`config.mk`:
```
export PLATFORM = ihp-sg13g2
export DESIGN_NAME = shift_reg_tap_e
export DESIGN_NICKNAME = d
export VERILOG_FILES = /design/src/rtl/shift_reg_tap_e.sv
export SDC_FILE = /design/constraint.sdc
export NUM_CORES = 1
export LEC_CHECK = 0
export BUFFER_PORTS_ARGS = -buffer_cell sg13g2_buf_2
export CAP_MARGIN = 40
export CORE_MARGIN = 20
export CORE_UTILIZATION = 25
export DETAILED_ROUTE_END_ITERATION = 7
export HOLD_SLACK_MARGIN = 0.03
export PLACE_DENSITY = 0.53
export SETUP_SLACK_MARGIN = 0.15
export SLEW_MARGIN = 25
export SYNTH_ARGS = -nofsm -noshare
export SYNTH_HDL_FRONTEND = slang
export SYNTH_SLANG_ARGS = --single-unit
```
`constraint.sdc`:
```
create_clock -name C -period 0.9 [get_ports C]
set_input_delay 0.135 -clock C [delete_from_list [all_inputs] [get_ports C]]
set_output_delay 0.135 -clock C [all_outputs]
set_load 0.1 [all_outputs]
```
`src/rtl/shift_reg_tap_e.sv`:
```
// Addressable shift-register primitive: clock enable, parallel load, cascade tap
// and per-tap fill tracking, with optional registered tap output.
module shift_reg_tap_e #(
  parameter int unsigned      DEPTH   = 32,
  parameter logic [DEPTH-1:0] INIT    = '0,
  parameter bit               REG_OUT = 1'b0,
  parameter int unsigned      ADDR_W  = $clog2(DEPTH)
) (
  input  logic              C,
  input  logic              R,
  input  logic              D,
  input  logic              E,
  input  logic              L,
  input  logic [DEPTH-1:0]  P,
  input  logic [ADDR_W-1:0] A,
  output logic              Q,
  output logic              Q_CASC,
  output logic              VALID
);

  localparam int unsigned FILL_W = $clog2(DEPTH + 1);

  logic [DEPTH-1:0]  sr_q = INIT;
  logic [DEPTH-1:0]  sr_d;
  logic [FILL_W-1:0] fill_q = '0;
  logic [FILL_W-1:0] fill_d;
  logic              tap_c;
  logic              tap_valid_c;

  // Next-state: reset beats load beats shift; fill saturates at DEPTH.
  always_comb begin
    sr_d   = sr_q;
    fill_d = fill_q;
    if (R) begin
      sr_d   = INIT;
      fill_d = '0;
    end else if (L) begin
      sr_d   = P;
      fill_d = FILL_W'(DEPTH);
    end else if (E) begin
      sr_d = {sr_q[DEPTH-2:0], D};
      if (fill_q != FILL_W'(DEPTH)) begin
        fill_d = fill_q + FILL_W'(1);
      end
    end
`ifndef SYNTHESIS
    if ($isunknown({R, L, E})) begin
      sr_d   = 'x;
      fill_d = 'x;
    end
`endif
  end

  always_ff @(posedge C) begin
    sr_q   <= sr_d;
    fill_q <= fill_d;
  end

  // Addresses past the last stage read as empty.
  always_comb begin
    tap_c       = 1'b0;
    tap_valid_c = 1'b0;
    if (32'(A) < DEPTH) begin
      tap_c       = sr_q[A];
      tap_valid_c = 32'(fill_q) > 32'(A);
    end
  end

  assign Q_CASC = sr_q[DEPTH-1];

  if (REG_OUT) begin : g_reg_out
    logic q_q     = 1'b0;
    logic valid_q = 1'b0;
    logic q_d;
    logic valid_d;

    // Captures the pre-edge tap every cycle regardless of E.
    always_comb begin
      q_d     = tap_c;
      valid_d = tap_valid_c;
      if (R) begin
        q_d     = 1'b0;
        valid_d = 1'b0;
      end
`ifndef SYNTHESIS
      if ($isunknown({R, L, E})) begin
        q_d     = 1'bx;
        valid_d = 1'bx;
      end
`endif
    end

    always_ff @(posedge C) begin
      q_q     <= q_d;
      valid_q <= valid_d;
    end

    assign Q     = q_q;
    assign VALID = valid_q;
  end else begin : g_comb_out
    assign Q     = tap_c;
    assign VALID = tap_valid_c;
  end

`ifndef SYNTHESIS
  logic notifier;

  specify
    (posedge C => Q)      = 0;
    (posedge C => Q_CASC) = 0;
    $setuphold(posedge C, D, 0, 0, notifier);
    $setuphold(posedge C, E, 0, 0, notifier);
    $setuphold(posedge C, L, 0, 0, notifier);
    $setuphold(posedge C, R, 0, 0, notifier);
    $width(posedge C, 0);
    $width(negedge C, 0);
  endspecify
`endif

endmodule

```
### Word level (Yosys, flattened, before mapping)

Index checks and enable logic that the tools add are counted.

| storage, ports and cells | value |
|---|---|
| word-level logic and storage cells | 19 |
| bits of input ports | 42 |
| output and inout bits | 3 |
| register bits | 38 |

| operators by class | value |
|---|---|
| eq/ne operators | 1 |
| $add $sub $neg | 1 |
| multiplexer cells | 7 |
| $lt $le $gt $ge | 2 |
| reduce and logical (&&, ||, !) cells | 5 |

Operators with widths:

| kind | number |
|---|---|
| two-way mux 32 bit | 2 |
| two-way mux 6 bit | 3 |
| adder 6 x 1 -> 6 bit, second input constant | 1 |
| > comparator 6 x 5 -> 1 bit | 1 |
| less-than comparator 5 x 6 -> 1 bit, second input constant | 1 |
| inequality test 6 bit, second input constant | 1 |
| binary-select mux 1 bit (select 5 bit) | 1 |
| AND reduction 2 bit | 2 |
| nonzero test 2 bit | 2 |
| OR reduction 2 bit | 1 |
| two-way mux 1 bit | 1 |

### Longest topological paths before layout

| logic depth | value |
|---|---|
| word-level depth | 4 |
| mapped depth | 6 |
| gate-level depth less buffers | 4 |

### Worst setup path before layout

No wires, ideal clock.

| path | value |
|---|---|
| path type | register to output |
| start point | register sr_q[31] |
| end point | output port Q |
| stages on the path, launching flop included | 5 |
| data required time | 0.765 ns |
| arrival time | 1.668 ns |
| path buffers | 0 |
| path slack | -0.903 ns |
| cell sequence | dfrbpq_1 > mux2_1 > mux4_1 > nand3_1 > nand4_1 |

| between the ends | value |
|---|---|
| word-level cells in the longest chain between the ends | 2 |

RTL lines:

| element | RTL line | text |
|---|---|---|
| from (decl) | 23 | `logic [DEPTH-1:0] sr_q = INIT;` |
| from (signal assigned) | 55 | `sr_q <= sr_d;` |
| binary-select mux 1 bit (select 5 bit) | 64 | `tap_c = sr_q[A];` |
| two-way mux 1 bit (implied by the code) | 64 |  |
| to (decl) | 16 | `output logic Q,` |

No other way between the ends. The select of a mux whose other input is x is not followed.

### Worst setup path in the final report

| path | value |
|---|---|
| start point | register sr_q[21] |
| end point | output port Q |

The elaborated chain is that of the path after synthesis.

==> results_dict.tcl <==
set metrics [dict create \
    synth.area.mux_share_pct 22.2 \
    ys_seq_area_share_pct 43.5 \
    synth_seq_cells 38 \
    synth_area_um2 4280 \
    n_antenna_cell 0 \
    area_growth_pct 35.5 \
    die_h_um 171 \
    drtPass1Iterations 4 \
    p_leak_nw 677 \
    hp-start "P[13]" \
    postSynthAreaPerCell_um2 17.1 \
    vias_per_cell 5.09 \
    power_density_nw_per_um2 665 \
    critPathArrivalTime_ps 1130 \
    start_util_pct 26.3 \
    synth.most_common_cell "nand2_1" \
    period_share_pct 141 \
    synth.area.top_cells "dfrbpq_1 43%, mux2_1 18%, nand2_1 12%" \
    antenna_found_initial 0 \
    multiInputGateArea_um2 2180 \
    clock_latency_ps 240 \
    vias 2052 \
    register_area_um2 1880 \
    drive_above_1_share_pct 23.3 \
    cts_sinks 38 \
    stdcell_count 403 \
    worstSetupStartpointType "flop" \
    worstHoldPathType "input port to flop" \
    ctsLongestPathBuffers 2 \
    cts_root_buf "buf_4" \
    max_freq_mhz 790 \
    timing.rr.end "fill_q[5]$_SDFFE_PP0P_" \
    dp_hpwl_mm 7.53 \
    rr_startpoint "fill_q[1]$_SDFFE_PP0P_" \
    worst_clock_skew_ps 5.23 \
    synth_comb_area_leader "multiplexers" \
    worstMarginPinSlew_ps 183 \
    timing.hold.ws_ps 71.6 \
    drcViolationCount 0 \
    crit_fanout 2 \
    ys_dominant_reg_cell "dfrbpq_1" \
    taps 0 \
    failed_checks "setup timing" \
    setup_violations 2 \
    irDropWorstVdd_mv 3.91 \
    drt_iter0_markers 97 \
    max_slew_margin_pct 92.7 \
    reg2reg_setup_slack_ps 40 \
    ant_nets 0 \
    cp.required_ps 760 \
    finalNetCount 441 \
    path_class "flop to output pin" \
    post-synth-top-area-fraction_pct 43.5 \
    fanout_violations 0 \
    synth_compound_area_share_pct 8.17 \
    slew_viol_final 0 \
    port_buffers 44 \
    synth_top_area_cell "dfrbpq_1" \
    finalWirelength_mm 9.33 \
    grt_pass1_vias 2275 \
    die_x_um 171 \
    synthSimpleGateAreaFrac_pct 18.4 \
    rsz0062_at_grt "true" \
    synth_common_cells "68 x nand2_1, 42 x mux2_1, 38 x dfrbpq_1" \
    clkSlewWorstSetupHoldPaths_ps 50 \
    die-area_um2 29200 \
    end_kind "output pin" \
    synthDistinctLibCells 26 \
    core_um2 16300 \
    grt_max_degree 9 \
    crit_start "sr_q[21]$_SDFFE_PP0P_" \
    ios 45 \
    rows 33 \
    wl_per_cell_um 23.2 \
    htree_levels 3 \
    synth_cells 250 \
    synthXorXnorAreaFrac_pct 1.69 \
    n_fill_cell 1099 \
    track_usage_pct 4.55 \
    status "complete, but fails checks" \
    cts_buffers 9 \
    grt_overflow 0 \
    ys_warn_count 1 \
    cts_tree "done" \
    gp_congestion 0.495 \
    maxCapViolCount 0 \
    period_needed_ps 1270 \
    ff2ff_path_depth 5 \
    placed_cells 383 \
    final.setup.tns_ps -618 \
    grt_pass1_wl_mm 14.5 \
    hold_violations 0 \
    crit_path_end "Q" \
    setup_ws_ps -365 \
]
==> report_power, final <==
part	internal (mW)	switching, mW
logic	0.330	0.263
registers	2.38	0.0345
clock network	0.423	0.426
==> registers in the layout, indices dropped and copies added (netlist names) <==
register / count
fill_q: 6
sr_q: 32
==> cell usage in the layout (no fill, tap or decap), drive strengths merged, types with 2 or more instances in the layout <==
cell / count
buf: 132
nand2: 68
mux2: 42
tiehi: 38
dfrbpq: 38
a21oi: 34
nor3: 8
inv: 6
nand3: 6
mux4: 5
nand2b: 4
xor2: 4
nor2b: 4
nand4: 3
o21ai: 3
nor2: 2
==> metal layers <==
layer | wire length (µm) | part of all wire [%] | track usage [%]
Metal5 | 0 | 0 | 0
Metal4 | 80 | 0.86 | 0
Metal3 | 4040 | 43 | 7.17
Metal2 | 5210 | 56 | 11.5
==> cells by family (layout without fill, tap and decap cells) <==
| family | after synthesis | in the layout |
|---|---|---|
| and+or+nand+nor | 99 | 99 |
| muxes | 47 | 47 |
| AOI/OAI and AO/OA | 38 | 38 |
| DFF | 38 | 38 |
| buffers and inverters | 22 | 138 |
| xor gates and xnor gates | 5 | 5 |
| other | 1 | 38 |
==> layout make-up <==
cell class                      instances  area share (%)
Clock buffer                           13            2.75
Clock inverter                          2           0.188
Inverter                                4           0.375
Multi-Input combinational cell        189            37.6
Sequential cell                        38            32.4
Tie cell                               38            4.75
Timing Repair Buffer                  119            22.0
==> stage by stage <==
step | power (mW) | util, % | area (µm²) | setup WS [ps]
3_3_place_gp | 3.01 | 33.6 | 5460 | -266
4_1_cts | 3.89 | 35.5 | 5780 | -391
2_1_floorplan | 2.77 | - | 4560 | -744
3_5_place_dp | 3.01 | 33.6 | 5460 | -314
6_report | 3.86 | 35.7 | 5810 | -365
5_1_grt | 4.02 | 35.7 | 5810 | -477
==> worst min path at each step <==
stage	to	slack, ps	depth (start not counted)
floorplan	sr_q[30]$_SDFFE_PP0P_	240	2
global placement	sr_q[0]$_SDFFE_PP0P_	310	3
detailed placement	sr_q[8]$_SDFFE_PP0P_	310	3
CTS	sr_q[8]$_SDFFE_PP0P_	60	3
global route	sr_q[22]$_SDFFE_PP0P_	50	3
finish	sr_q[13]$_SDFFE_PP0P_	70	3
==> critical path: stages, from the launching register on <==
cell and delay, ps:
dfrbpq_2 200, mux2_1 120, mux4_1 200, nand3_1 50, nand4_1 130, buf_4 120, buf_16 90
==> timing repair <==
item / in CTS / in global routing
setup buffers: 5 / 0
endpoints found under the setup margin: 7 / 8
hold buffers: 0 / 0
resized for setup: 17 / 6
gates cloned: 0 / 0
pin swaps: 6 / 1
Power figures use the tool's default switching activity.
